<file path="config.mk">
export PLATFORM = asap7
export DESIGN_NAME = uart_tx_flat
export DESIGN_NICKNAME = d
export VERILOG_FILES = /design/src/rtl/uart_pkg.sv /design/src/rtl/uart_tx_if.sv /design/src/rtl/uart_baud_tick.sv /design/src/rtl/uart_tx.sv /design/src/flat_wrapper.sv
export SDC_FILE = /design/constraint.sdc
export NUM_CORES = 1
export LEC_CHECK = 0
export ABC_AREA = 1
export CAP_MARGIN = 20
export CORE_UTILIZATION = 55
export CORNER = BC
export DETAILED_ROUTE_END_ITERATION = 16
export DONT_BUFFER_PORTS = 1
export GPL_TIMING_DRIVEN = 0
export PLACE_DENSITY = 0.73
export REMOVE_ABC_BUFFERS = 1
export SLEW_MARGIN = 20
export SYNTH_ARGS = -nofsm -noshare
export SYNTH_HDL_FRONTEND = slang
export SYNTH_SLANG_ARGS = --single-unit
</file>
<file path="constraint.sdc">
# times in ps, capacitances in fF
create_clock -name i_clk -period 180 [get_ports i_clk]
set_input_delay 18 -clock i_clk [delete_from_list [all_inputs] [get_ports i_clk]]
set_output_delay 18 -clock i_clk [all_outputs]
set_load 2 [all_outputs]
</file>
<file path="src/rtl/uart_pkg.sv">
// uart_pkg: shared definitions for the UART transmitter slice.
//   - UART_DATA_BITS, UART_START_BIT, UART_STOP_BIT line-level constants
//   - uart_tx_state_t and its state encodings
//   - even_parity() helper
// The PARITY state encoding only exists when UART_TX_PARITY_EN is defined.
package uart_pkg;

    localparam int   UART_DATA_BITS = 8;
    localparam logic UART_START_BIT = 1'b0;
    localparam logic UART_STOP_BIT  = 1'b1;

    typedef logic [2:0] uart_tx_state_t;

    localparam uart_tx_state_t ST_IDLE   = 3'd0;
    localparam uart_tx_state_t ST_START  = 3'd1;
    localparam uart_tx_state_t ST_DATA   = 3'd2;
`ifdef UART_TX_PARITY_EN
    localparam uart_tx_state_t ST_PARITY = 3'd3;
`endif
    localparam uart_tx_state_t ST_STOP   = 3'd4;

    // Even parity: the parity bit makes the total count of ones even.
    function automatic logic even_parity(input logic [UART_DATA_BITS-1:0] d);
        return ^d;
    endfunction

endpackage

</file>
<file path="src/rtl/uart_tx_if.sv">
// uart_tx_if: byte handshake and serial-side signals of uart_tx.
//   i_valid    : upstream byte on i_data is offered
//   i_data     : byte to transmit
//   o_ready    : transmitter accepts i_data this cycle when i_valid is high
//   o_get_next : one-cycle pulse on the acceptance cycle
//   o_tx       : serial line, idle high
//   o_busy     : high from first start-bit cycle to last stop-bit cycle
// master = byte source side, slave = transmitter side.
interface uart_tx_if;

    logic                                i_valid;
    logic [uart_pkg::UART_DATA_BITS-1:0] i_data;
    logic                                o_ready;
    logic                                o_get_next;
    logic                                o_tx;
    logic                                o_busy;

    modport master (
        output i_valid, i_data,
        input  o_ready, o_get_next, o_tx, o_busy
    );

    modport slave (
        input  i_valid, i_data,
        output o_ready, o_get_next, o_tx, o_busy
    );

endinterface

</file>
<file path="src/rtl/uart_baud_tick.sv">
// uart_baud_tick: per-bit cycle counter for uart_tx.
//   i_clk     : clock, rising edge
//   i_rst_n   : synchronous active-low reset
//   i_restart : force the counter back to 0 (held while idle / on a new frame)
//   o_tick    : high on the last cycle of each bit period
// Parameter CLKS_PER_BAUD (2..65535): clock cycles per serial bit.
module uart_baud_tick #(
    parameter int CLKS_PER_BAUD = 104
) (
    input  logic i_clk,
    input  logic i_rst_n,
    input  logic i_restart,
    output logic o_tick
);

    localparam int                 CNT_W    = $clog2(CLKS_PER_BAUD);
    localparam logic [CNT_W-1:0]   CNT_LAST = CNT_W'(CLKS_PER_BAUD - 1);

    logic [CNT_W-1:0] cnt_q, cnt_d;

    assign o_tick = (cnt_q == CNT_LAST);

    // Wrap to 0 on every bit boundary so bit lengths never accumulate error.
    always_comb begin
        cnt_d = cnt_q + 1'b1;
        if (i_restart || o_tick) begin
            cnt_d = '0;
        end
    end

    always_ff @(posedge i_clk) begin
        if (!i_rst_n) begin
            cnt_q <= '0;
        end else begin
            cnt_q <= cnt_d;
        end
    end

endmodule

</file>
<file path="src/rtl/uart_tx.sv">
// uart_tx: 8N1 UART transmitter (8E1 when UART_TX_PARITY_EN is defined).
//   i_clk   : clock, rising edge
//   i_rst_n : synchronous active-low reset
//   bus     : uart_tx_if.slave (i_valid/i_data in, o_ready/o_get_next/
//             o_tx/o_busy out)
// Parameter CLKS_PER_BAUD (2..65535): clock cycles per serial bit.
// Macro UART_TX_PARITY_EN: adds an even-parity bit after data bit 7.
// A new byte may be accepted in the last stop-bit cycle, so streamed bytes
// go out back to back with no idle gap.
module uart_tx
    import uart_pkg::*;
#(
    parameter int CLKS_PER_BAUD = 104
) (
    input  logic     i_clk,
    input  logic     i_rst_n,
    uart_tx_if.slave bus
);

    localparam int                BCW      = $clog2(UART_DATA_BITS);
    localparam logic [BCW-1:0]    BIT_LAST = BCW'(UART_DATA_BITS - 1);

    uart_tx_state_t            state_q, state_d;
    logic [UART_DATA_BITS-1:0] shreg_q, shreg_d;
    logic [BCW-1:0]            bitcnt_q, bitcnt_d;
    logic                      rdy_en_q, rdy_en_d;
`ifdef UART_TX_PARITY_EN
    logic                      par_q, par_d;
`endif

    logic tick;
    logic ready;
    logic accept;
    logic restart;
    logic tx;

    // Counter sits at 0 while idle, so a new frame always starts a full bit.
    assign restart = (state_q == ST_IDLE) || accept;

    uart_baud_tick #(
        .CLKS_PER_BAUD(CLKS_PER_BAUD)
    ) u_baud (
        .i_clk    (i_clk),
        .i_rst_n  (i_rst_n),
        .i_restart(restart),
        .o_tick   (tick)
    );

    // rdy_en_q keeps o_ready low until the first edge that sees reset released.
    assign ready  = rdy_en_q && ((state_q == ST_IDLE) ||
                                 ((state_q == ST_STOP) && tick));
    assign accept = bus.i_valid && ready;

    always_comb begin
        state_d  = state_q;
        shreg_d  = shreg_q;
        bitcnt_d = bitcnt_q;
        rdy_en_d = 1'b1;
`ifdef UART_TX_PARITY_EN
        par_d    = par_q;
`endif
        case (state_q)
            ST_IDLE: begin
            end
            ST_START: begin
                if (tick) state_d = ST_DATA;
            end
            ST_DATA: begin
                if (tick) begin
                    // LSB first; fill with stop level so shreg ends at all-ones.
                    shreg_d = {UART_STOP_BIT, shreg_q[UART_DATA_BITS-1:1]};
                    if (bitcnt_q == BIT_LAST) begin
                        bitcnt_d = '0;
`ifdef UART_TX_PARITY_EN
                        state_d  = ST_PARITY;
`else
                        state_d  = ST_STOP;
`endif
                    end else begin
                        bitcnt_d = bitcnt_q + 1'b1;
                    end
                end
            end
`ifdef UART_TX_PARITY_EN
            ST_PARITY: begin
                if (tick) state_d = ST_STOP;
            end
`endif
            ST_STOP: begin
                if (tick) state_d = ST_IDLE;
            end
            default: begin
                state_d = ST_IDLE;
            end
        endcase

        // Acceptance happens from IDLE or the last STOP cycle and overrides
        // the normal step, chaining straight into the next start bit.
        if (accept) begin
            state_d  = ST_START;
            shreg_d  = bus.i_data;
            bitcnt_d = '0;
`ifdef UART_TX_PARITY_EN
            par_d    = even_parity(bus.i_data);
`endif
        end
    end

    always_ff @(posedge i_clk) begin
        if (!i_rst_n) begin
            state_q  <= ST_IDLE;
            shreg_q  <= '1;
            bitcnt_q <= '0;
            rdy_en_q <= 1'b0;
`ifdef UART_TX_PARITY_EN
            par_q    <= 1'b0;
`endif
        end else begin
            state_q  <= state_d;
            shreg_q  <= shreg_d;
            bitcnt_q <= bitcnt_d;
            rdy_en_q <= rdy_en_d;
`ifdef UART_TX_PARITY_EN
            par_q    <= par_d;
`endif
        end
    end

    always_comb begin
        tx = UART_STOP_BIT;
        case (state_q)
            ST_START:  tx = UART_START_BIT;
            ST_DATA:   tx = shreg_q[0];
`ifdef UART_TX_PARITY_EN
            ST_PARITY: tx = par_q;
`endif
            default:   tx = UART_STOP_BIT;
        endcase
    end

    assign bus.o_tx       = tx;
    assign bus.o_busy     = (state_q != ST_IDLE);
    assign bus.o_ready    = ready;
    assign bus.o_get_next = accept;

endmodule

</file>
<file path="src/flat_wrapper.sv">
// flat-port wrapper written by rule: the top's interface ports become plain ports
module uart_tx_flat import uart_pkg::*;
#(
    parameter int CLKS_PER_BAUD = 104
)
  (i_clk, i_rst_n, bus_i_valid, bus_i_data, bus_o_ready, bus_o_get_next, bus_o_tx, bus_o_busy);
  uart_tx_if bus_i ();
  input  logic i_clk;
  input  logic i_rst_n;
  input wire logic [$bits(bus_i.i_valid)-1:0] bus_i_valid;
  input wire logic [$bits(bus_i.i_data)-1:0] bus_i_data;
  output wire logic [$bits(bus_i.o_ready)-1:0] bus_o_ready;
  output wire logic [$bits(bus_i.o_get_next)-1:0] bus_o_get_next;
  output wire logic [$bits(bus_i.o_tx)-1:0] bus_o_tx;
  output wire logic [$bits(bus_i.o_busy)-1:0] bus_o_busy;
  assign bus_i.i_valid = bus_i_valid;
  assign bus_i.i_data = bus_i_data;
  assign bus_o_ready = bus_i.o_ready;
  assign bus_o_get_next = bus_i.o_get_next;
  assign bus_o_tx = bus_i.o_tx;
  assign bus_o_busy = bus_i.o_busy;
  uart_tx #(.CLKS_PER_BAUD(CLKS_PER_BAUD)) u_core (.i_clk(i_clk), .i_rst_n(i_rst_n), .bus(bus_i));
endmodule
</file>
==> flow_summary_export.csv, run 1 <==
group,metric,value,unit
outcome,status,"finished with violations",
outcome,violations,"negative setup slack",
finish,drive_gt1_share,40.7,%
sta,fmax,5.39,GHz
finish,utilization,71.3,%
detailed_routing,dr.first_iter.drc_count,2,
finish,layout_common_cells,"INVx1, BUFx3, NAND2x1, DFFHQNx1, BUFx2",
placement,hpwl,221,µm
worst_hold_path,hp-start,"i_rst_n",
flow_run,maxCapViolations,0,
placement,dpl_cell_area,21.4,µm²
worst_hold_path,hold_depth,3,
sta,fin_crit,185,ps
grt,grt_usage,6.81,%
pwr,peakVddDrop,4.58,mV
detailed_routing,vias,1433,
placement,gp_congestion,0.468,
grt,grt.overflow.total,0,
critical_path,required,162,ps
critical_path,critPathMaxFanout,5,
grt,grt_pass1_wl,583,µm
detailed_routing,ant_nets,0,
finish,final_area,25.4,µm²
sta,hold_viol_final,0,
synthesis,yosys_warnings,1,
synthesis,synth_cell_types,22,
finish,stdcell_count,253,
critical_path,r2r-end,"u_core.shreg_q[1]",
detailed_routing,wl_per_cell,1.30,µm
critical_path,cp-start-kind,"flip-flop",
synthesis,syn_area,20.2,µm²
detailed_routing,drt_wl_total,329,µm
synthesis,ys_seq_elements,22,
detailed_routing,drt-pass1-iter-count,2,
floorplanning,die-area,64.9,µm²
sta,rsz0062_at_grt,"yes",
synthesis,syn_area_per_cell,0.121,µm²
finish,fillers,175,
sta,finalClockSkew,3.12,ps
critical_path,path_class,"reg -> out",
worst_hold_path,hold_path_end,"u_core.state_q[0]",
critical_path,worst_ep_arrival_time,167,ps
synthesis,synth-seq-area-share,31.8,%
finish,diodes,0,
floorplanning,initial_utilization,56.7,%
sta,worst_pin_slew,83.2,ps
sta,final.setup.worst_slack,-5.42,ps
cts,clk_pin_slew,29,ps
cts,clkLatencyLatePin,36,ps
pwr,p_per_area,14500,nW/µm²
floorplanning,core_area,35.6,µm²
floorplanning,die_h,8.06,µm
sta,holdWs,3.24,ps
cts,cts_buffer_depth,2,
placement,portBuffers,0,
detailed_routing,viasPerCell,5.66,
synthesis,postSynthCellCount,167,
critical_path,regToRegSetupSlack,-2,ps
floorplanning,fp-row-count,22,
finish,area_delta_synth_final,25.7,%
finish,nets,221,
cts,cts-root-buf,"BUFx2",
critical_path,end_kind,"output pin",
cts,clock-sinks,22,
finish,final_common_cell,"INVx1",
sta,slew_headroom,74.0,%
detailed_routing,drc_errors,0,
critical_path,r2r-start,"u_core.state_q[1]",
cts,htreeDepth,1,
grt,grt_max_degree,13,
critical_path,critPathLaunch,"u_core.state_q[1]",
sta,min_period_over_period,103,%
placement,place_inst,210,
worst_hold_path,hold_class,"in -> reg",
sta,finalMaxSlewViolations,0,
grt,grt_pass1_vias,1432,
sta,setup-violations-final,2,
floorplanning,io-pin-count,15,
pwr,p_leak,0.0178,µW
sta,finalSetupTns,-7.14,ps
critical_path,rr_worst_depth,9,
floorplanning,die_w,8.06,µm
cts,cts_buffers,3,
cts,tritoncts,"done",
-- repair_timing --
| action | CTS | global route |
|---|---|---|
| gates cloned | 1 | 0 |
| pin swaps | 7 | 5 |
| hold buffers | 11 | 0 |
| endpoints found under the hold margin | 10 | 0 |
| gates resized for setup | 7 | 2 |
| setup buffers | 21 | 6 |
| setup endpoints to repair | 17 | 14 |
-- critical path, cell delays in order, from the launching register on --
cell and delay (ps):
DFFHQNx2 47, AND2x4 17, NAND2x2 12, OAI21x1 16, NAND2x2 17, NOR2x2 19
-- state kept, by name, indices dropped and copies added, names as in the netlist --
| name | count |
|---|---|
| u_core.bitcnt_q | 3 |
| u_core.rdy_en_q | 1 |
| u_core.shreg_q | 8 |
| u_core.state_q | 3 |
| u_core.u_baud.cnt_q | 7 |
-- cell usage after synthesis (all sizes together) --
cell | count | area (µm²)
OA21 | 5 | 0.510
AOI21 | 10 | 1.17
INV | 37 | 1.68
NOR3 | 1 | 0.160
BUF | 1 | 0.0729
XNOR2 | 1 | 0.160
NOR2 | 15 | 1.49
NAND3 | 8 | 1.41
AO21 | 3 | 0.262
OAI21 | 10 | 1.17
XOR2 | 3 | 0.481
AND4 | 2 | 0.233
NAND2 | 32 | 3.44
AND3 | 10 | 0.875
DFFHQN | 22 | 6.42
AND2 | 7 | 0.671
-- metal layers --
layer,global-route usage (%),vias up,wire [µm]
M2,14.5,744,119
M4,1.38,14,26
M1,-,597,-
M5,2.25,0,11
M3,14.8,78,171
M6,0,0,0
M7,0,-,0
-- per-stage QoR --
stage / power (µW) / worst slack (ps)
finish: 367 / -5.42
global route: 376 / -11.8
CTS: 368 / -5.33
detailed placement: 262 / -44.1
global placement: 262 / -41.1
floorplan: 257 / -23.9
-- kinds of logic after synthesis --
family	synth area share [%]
AOI/OAI and AO/OA	15.4
buffers and inverters	8.66
xor gates and xnor gates	3.18
DFF	31.8
and+or+nand+nor	41.0
-- how the worst max path moves through the flow --
stage | end | slack, ps | cells after the start
6_report | bus_o_get_next | -5 | 5
5_1_grt | bus_o_get_next | -12 | 5
4_1_cts | bus_o_get_next | -5 | 5
3_5_place_dp | u_core.shreg_q[3] | -44 | 7
3_3_place_gp | u_core.shreg_q[1] | -41 | 7
2_1_floorplan | u_core.shreg_q[0] | -24 | 7
-- cell type report --
cell class	count	area, µm²	area share, %
flip-flops and latches	22	6.44	25.4
inverters	37	1.72	6.78
clock buffers	4	0.335	1.32
multi-input cells	108	12.3	48.4
well taps	44	1.28	5.05
repair buffers	38	3.31	13.0
-- where the power goes --
group / switching [µW] / internal [µW] / leakage, µW
combinational: 46.7 / 31.6 / 0.0142
sequential: 2.70 / 191 / 0.00343
clock: 59.0 / 36.1 / 0.000217
No activity file was read; power rests on OpenSTA's default activity.
==> run 2: changes to the inputs <==
--- a/config.mk
+++ b/config.mk
@@ -7,12 +7,12 @@
 export LEC_CHECK = 0
 export ABC_AREA = 1
 export CAP_MARGIN = 20
-export CORE_UTILIZATION = 55
+export CORE_UTILIZATION = 45
 export CORNER = BC
 export DETAILED_ROUTE_END_ITERATION = 16
 export DONT_BUFFER_PORTS = 1
 export GPL_TIMING_DRIVEN = 0
-export PLACE_DENSITY = 0.73
+export PLACE_DENSITY = 0.59
 export REMOVE_ABC_BUFFERS = 1
 export SLEW_MARGIN = 20
 export SYNTH_ARGS = -nofsm -noshare
==> constraint.sdc (replaced) <==
# times in ps, capacitances in fF
create_clock -name i_clk -period 200 [get_ports i_clk]
set_input_delay 20 -clock i_clk [delete_from_list [all_inputs] [get_ports i_clk]]
set_output_delay 20 -clock i_clk [all_outputs]
set_load 2 [all_outputs]
==> run 2 against run 1 <==
  * The flow now finishes without violations
  * Sequential power fell by 9.8%
  * Largest power group unchanged
  * Clock power fell by 9.6%
  * Core utilization fell by 16 points
  * Sequential share of layout area rose by 1.5 points
  * Via count fell by 9.5%
  * Final area fell by 5.7%
  * Highest routed layer unchanged
  * First-iteration DRC count rose to 6.5 times the previous value
  * Combinational power fell by 15%
  * Largest cell class unchanged
  * Routed wire length fell by 6.1%
==> flow_summary_export.csv, run 2 (same netlist as run 1, synthesis figures left out) <==
group,metric,value,unit
grt,grt_usage,5.42,%
outcome,status,"finished, final reports clean",
detailed_routing,ant_nets,0,
finish,drive_gt1_share,34.2,%
critical_path,r2r-end,"u_core.shreg_q[1]",
finish,fillers,260,
floorplanning,core_area,43.0,µm²
floorplanning,fp-row-count,24,
sta,holdWs,6.97,ps
detailed_routing,drt-pass1-iter-count,2,
finish,largest_reg_flops,8,
finish,area_delta_synth_final,18.5,%
sta,finalClockSkew,2.53,ps
pwr,p_leak,0.0155,µW
floorplanning,die-area,75.7,µm²
sta,worst_pin_slew,87.1,ps
sta,finalSetupTns,0,ps
placement,hpwl,230,µm
floorplanning,io-pin-count,15,
sta,setup-violations-final,0,
critical_path,required,180,ps
grt,grt.overflow.total,0,
cts,cts_buffer_depth,2,
cts,clock-sinks,22,
grt,grt_pass1_wl,532,µm
sta,min_period_over_period,97.9,%
critical_path,r2r-start,"u_core.state_q[0]",
placement,gp_congestion,0.519,
pwr,p_per_area,13700,nW/µm²
flow_run,maxCapViolations,0,
finish,seq_area,6.43,µm²
detailed_routing,dr.first_iter.drc_count,13,
critical_path,path_class,"reg -> out",
finish,final_common_cell,"INVx1",
worst_hold_path,hold_path_end,"u_core.shreg_q[2]",
detailed_routing,vias,1297,
critical_path,regToRegSetupSlack,5,ps
critical_path,end_kind,"output pin",
detailed_routing,wl_m4,24,µm
critical_path,cp-start-kind,"flip-flop",
finish,diodes,0,
finish,nets,205,
sta,fmax,5.11,GHz
floorplanning,die_w,8.70,µm
detailed_routing,m2Wirelength,131,µm
detailed_routing,wl_m3,142,µm
critical_path,critPathMaxFanout,5,
finish,regMostFlops,"u_core.shreg_q",
sta,slew_headroom,72.8,%
critical_path,rr_worst_depth,8,
pwr,peakVddDrop,3.09,mV
detailed_routing,wl_per_cell,1.28,µm
sta,rsz0062_at_grt,"yes",
cts,tritoncts,"done",
cts,cts-root-buf,"BUFx2",
sta,hold_viol_final,0,
floorplanning,initial_utilization,46.9,%
detailed_routing,drt_wl_total,309,µm
cts,clkLatencyLatePin,35,ps
critical_path,worst_ep_arrival_time,176,ps
finish,multi_input_area,12.2,µm²
finish,layout_common_cells,"INVx1, DFFHQNx1, NAND2x1, BUFx2, NOR2x1",
detailed_routing,viasPerCell,5.38,
placement,portBuffers,0,
sta,fin_crit,196,ps
cts,clk_pin_slew,29,ps
floorplanning,die_h,8.70,µm
grt,grt_pass1_vias,1269,
cts,cts_buffers,3,
sta,finalMaxSlewViolations,0,
cts,htreeDepth,1,
detailed_routing,drc_errors,0,
worst_hold_path,hold_depth,5,
finish,reg_top3,"u_core.shreg_q (8), u_core.u_baud.cnt_q (7)",
grt,grt_max_degree,13,
worst_hold_path,hold_class,"in -> reg",
worst_hold_path,hp-start,"bus_i_data[2]",
==> run 2: cell type report <==
class / count / share of cell area (%)
Sequential cell: 22 / 26.9
Multi-Input combinational cell: 108 / 50.9
Timing Repair Buffer: 22 / 7.86
Tap cell: 48 / 5.85
Inverter: 37 / 7.07
Clock buffer: 4 / 1.40
==> run 2: worst max-delay path, stage by stage, from the launching register on <==
cell      delay, ps
DFFHQNx1         51
AND2x4           20
NAND2x2          12
OAI21x1          18
NAND2x2          18
NOR2x2           20
==> run 2: metal layers <==
| metal | part of all wire [%] | global-route usage, % |
|---|---|---|
| M2 | 42 | 12.1 |
| M7 | 0 | 0 |
| M4 | 7.8 | 1.78 |
| M3 | 46 | 10.7 |
| M5 | 3.2 | 1.70 |
| M6 | 0 | 0 |
==> run 2: repair_timing <==
item	in CTS	in global routing
cloned	1	0
endpoints found under the hold margin	10	0
resized for setup	3	1
setup buffers	8	3
setup endpoints to repair	13	12
pin swaps	4	1
hold buffers	11	0
==> run 2: worst max path at each step <==
stage | end | startpoint | cells past startpoint
floorplan | u_core.shreg_q[0] | u_core.state_q[1] | 7
global placement | u_core.shreg_q[2] | u_core.state_q[1] | 7
detailed placement | u_core.shreg_q[5] | u_core.state_q[1] | 7
CTS | bus_o_get_next | u_core.state_q[0] | 5
global route | bus_o_get_next | u_core.state_q[0] | 5
finish | bus_o_get_next | u_core.state_q[0] | 5
==> run 2: power by group <==
group,total [µW],leakage [µW],internal (µW),switching [µW]
Combinational,66.5,0.0119,26.2,40.4
Clock,86.0,0.000217,32.5,53.5
Sequential,175,0.00338,172,2.91
Total,328,0.0155,231,96.7
==> run 2: stage by stage <==
stage	setup WS (ps)	total power, µW	std cells	instance area, µm²	utilization [%]
3_3_place_gp	-22.7	236	214	21.5	50.0
3_5_place_dp	-24.1	236	214	21.5	50.0
5_1_grt	-5.03	337	241	23.9	55.6
6_report	4.12	328	241	23.9	55.6
2_1_floorplan	-3.89	232	166	20.1	-
4_1_cts	-0.871	327	238	23.6	54.8
==> run 3: changes to the inputs <==
--- a/config.mk
+++ b/config.mk
@@ -13,7 +13,6 @@
 export DONT_BUFFER_PORTS = 1
 export GPL_TIMING_DRIVEN = 0
 export PLACE_DENSITY = 0.59
-export REMOVE_ABC_BUFFERS = 1
 export SLEW_MARGIN = 20
 export SYNTH_ARGS = -nofsm -noshare
 export SYNTH_HDL_FRONTEND = slang
==> run 3 against run 2 <==
  * Die area unchanged
  * Sequential cell count unchanged
  * Sequential share of layout area up 0.59 points
  * Critical path depth is the same
  * Non-clock buffer count is 3 lower
  * Register-to-register slack barely moved
  * Global-route usage is 0.27 points higher
  * Highest routed layer unchanged
  * Sequential power hardly changed
  * Critical endpoint unchanged
==> flow_summary_export.csv, run 3 (same netlist as run 1, synthesis figures left out) <==
group,metric,value,unit
grt,grt_pass1_vias,1274,
sta,fin_crit,199,ps
critical_path,path_class,"reg -> out",
cts,cts_buffers,3,
placement,hpwl,233,µm
floorplanning,fp-row-count,24,
pwr,p_leak,0.0148,µW
finish,final_common_cell,"INVx1",
critical_path,worst_ep_arrival_time,179,ps
finish,fillers,256,
outcome,status,"finished, final reports clean",
pwr,peakVddDrop,3.09,mV
detailed_routing,drc_errors,0,
finish,seq_area,6.43,µm²
sta,worst_pin_slew,86.0,ps
synthesis,syn-num-nets,178,
sta,finalClockSkew,3.13,ps
detailed_routing,ant_nets,0,
placement,portBuffers,0,
grt,grt_max_degree,12,
finish,reg_top3,"u_core.shreg_q (8), u_core.u_baud.cnt_q (7)",
placement,gp_congestion,0.505,
finish,diodes,0,
cts,clock-sinks,22,
finish,multi_input_area,12.1,µm²
floorplanning,initial_utilization,46.9,%
cts,clk_pin_slew,28,ps
cts,htreeDepth,1,
sta,setup-violations-final,0,
critical_path,critPathMaxFanout,6,
detailed_routing,dr.first_iter.drc_count,11,
finish,area_delta_synth_final,16.0,%
floorplanning,die_w,8.70,µm
placement,dpl_cell_area,21.6,µm²
flow_run,maxCapViolations,0,
detailed_routing,drt_wl_total,312,µm
floorplanning,io-pin-count,15,
sta,rsz0062_at_grt,"yes",
detailed_routing,drt-pass1-iter-count,2,
pwr,p_per_area,13300,nW/µm²
grt,grt_usage,5.69,%
sta,slew_headroom,73.1,%
sta,min_period_over_period,99.5,%
detailed_routing,viasPerCell,5.32,
sta,fmax,5.03,GHz
finish,regMostFlops,"u_core.shreg_q",
floorplanning,die_h,8.70,µm
critical_path,rr_worst_depth,8,
cts,cts-root-buf,"BUFx2",
grt,grt.overflow.total,0,
floorplanning,core_area,43.0,µm²
finish,final_area,23.4,µm²
finish,nets,202,
grt,grt_pass1_wl,555,µm
sta,hold_viol_final,0,
critical_path,cp-start-kind,"flip-flop",
critical_path,required,180,ps
worst_hold_path,hold_depth,3,
finish,layout_common_cells,"INVx1, NAND2x1, DFFHQNx1, BUFx2, NOR2x1",
sta,finalMaxSlewViolations,0,
pwr,power,311,µW
finish,drive_gt1_share,31.7,%
finish,largest_reg_flops,8,
detailed_routing,vias,1260,
critical_path,end_kind,"output pin",
detailed_routing,wl_per_cell,1.32,µm
cts,cts_buffer_depth,2,
cts,tritoncts,"done",
cts,clkLatencyLatePin,35,ps
worst_hold_path,hold_class,"in -> reg",
floorplanning,die-area,75.7,µm²
[run 3: changes by cell type in the layout (fill, tap and decap cells not counted), sizes merged]
cell | before | now
BUF | 26 | 22
[run 3: layer usage]
metal / routed length, µm / track usage (%) / vias to the layer above
M3: 162 / 11.7 / 27
M1: - / - / 558
M7: 0 / 0 / -
M4: 18 / 2.05 / 8
M5: 8 / 1.58 / 0
M6: 0 / 0 / 0
M2: 122 / 12.2 / 667
[run 3: metrics by stage]
| stage | setup WS (ps) | std cells | setup TNS, ps | hold slack, ps | utilization (%) |
|---|---|---|---|---|---|
| 5_1_grt | -5.66 | 237 | -21.9 | 5.87 | 54.4 |
| 2_1_floorplan | -2.02 | 167 | -14.2 | 10.8 | - |
| 6_report | 1.05 | 237 | 0 | 7.34 | 54.4 |
| 4_1_cts | 0.0264 | 236 | 0 | 7.15 | 54.2 |
| 3_3_place_gp | -18.6 | 215 | -186 | 11.1 | 50.2 |
| 3_5_place_dp | -20.0 | 215 | -202 | 11.1 | 50.2 |
[run 3: cell type report]
type | count | share of cell area (%)
buffer | 1 | 0.374
clock buffer | 3 | 0.934
inverter | 37 | 7.22
multi-input combinational | 108 | 51.7
sequential | 22 | 27.5
tap | 48 | 5.98
timing repair buffer | 18 | 6.29
[run 3: worst max-delay path, cell delays in order (launching register included)]
cell and delay (ps):
DFFHQNx2 54, AND2x4 20, NAND2x2 12, OAI21x1 18, NAND2x2 17, NOR2x2 19
[run 3: final timing paths]
kind / startpoint / endpoint / slack, ps
worst max register to register: u_core.state_q[1] / u_core.shreg_q[4] / 4
worst min register to register: u_core.shreg_q[5] / u_core.shreg_q[5] / 49
worst max-delay path: u_core.state_q[1] / bus_o_get_next / 1
worst min-delay path: bus_i_valid / u_core.shreg_q[7] / 7
[run 3: report_power, final]
part           switching (µW)  total (µW)  internal (µW)  leakage [µW]
Sequential               2.92         175            172       0.00338
Combinational            39.9        64.4           24.4        0.0113
Clock                    51.1        71.8           20.7      0.000130
Total                    94.0         311            217        0.0148
[run 3: timing repair]
item	4_1_cts	5_1_grt
cloned	1	0
endpoints found under the hold margin	10	0
endpoints found under the setup margin	13	14
pin swaps	4	1
setup buffers	6	1
resized for setup	1	1
hold buffers	11	0
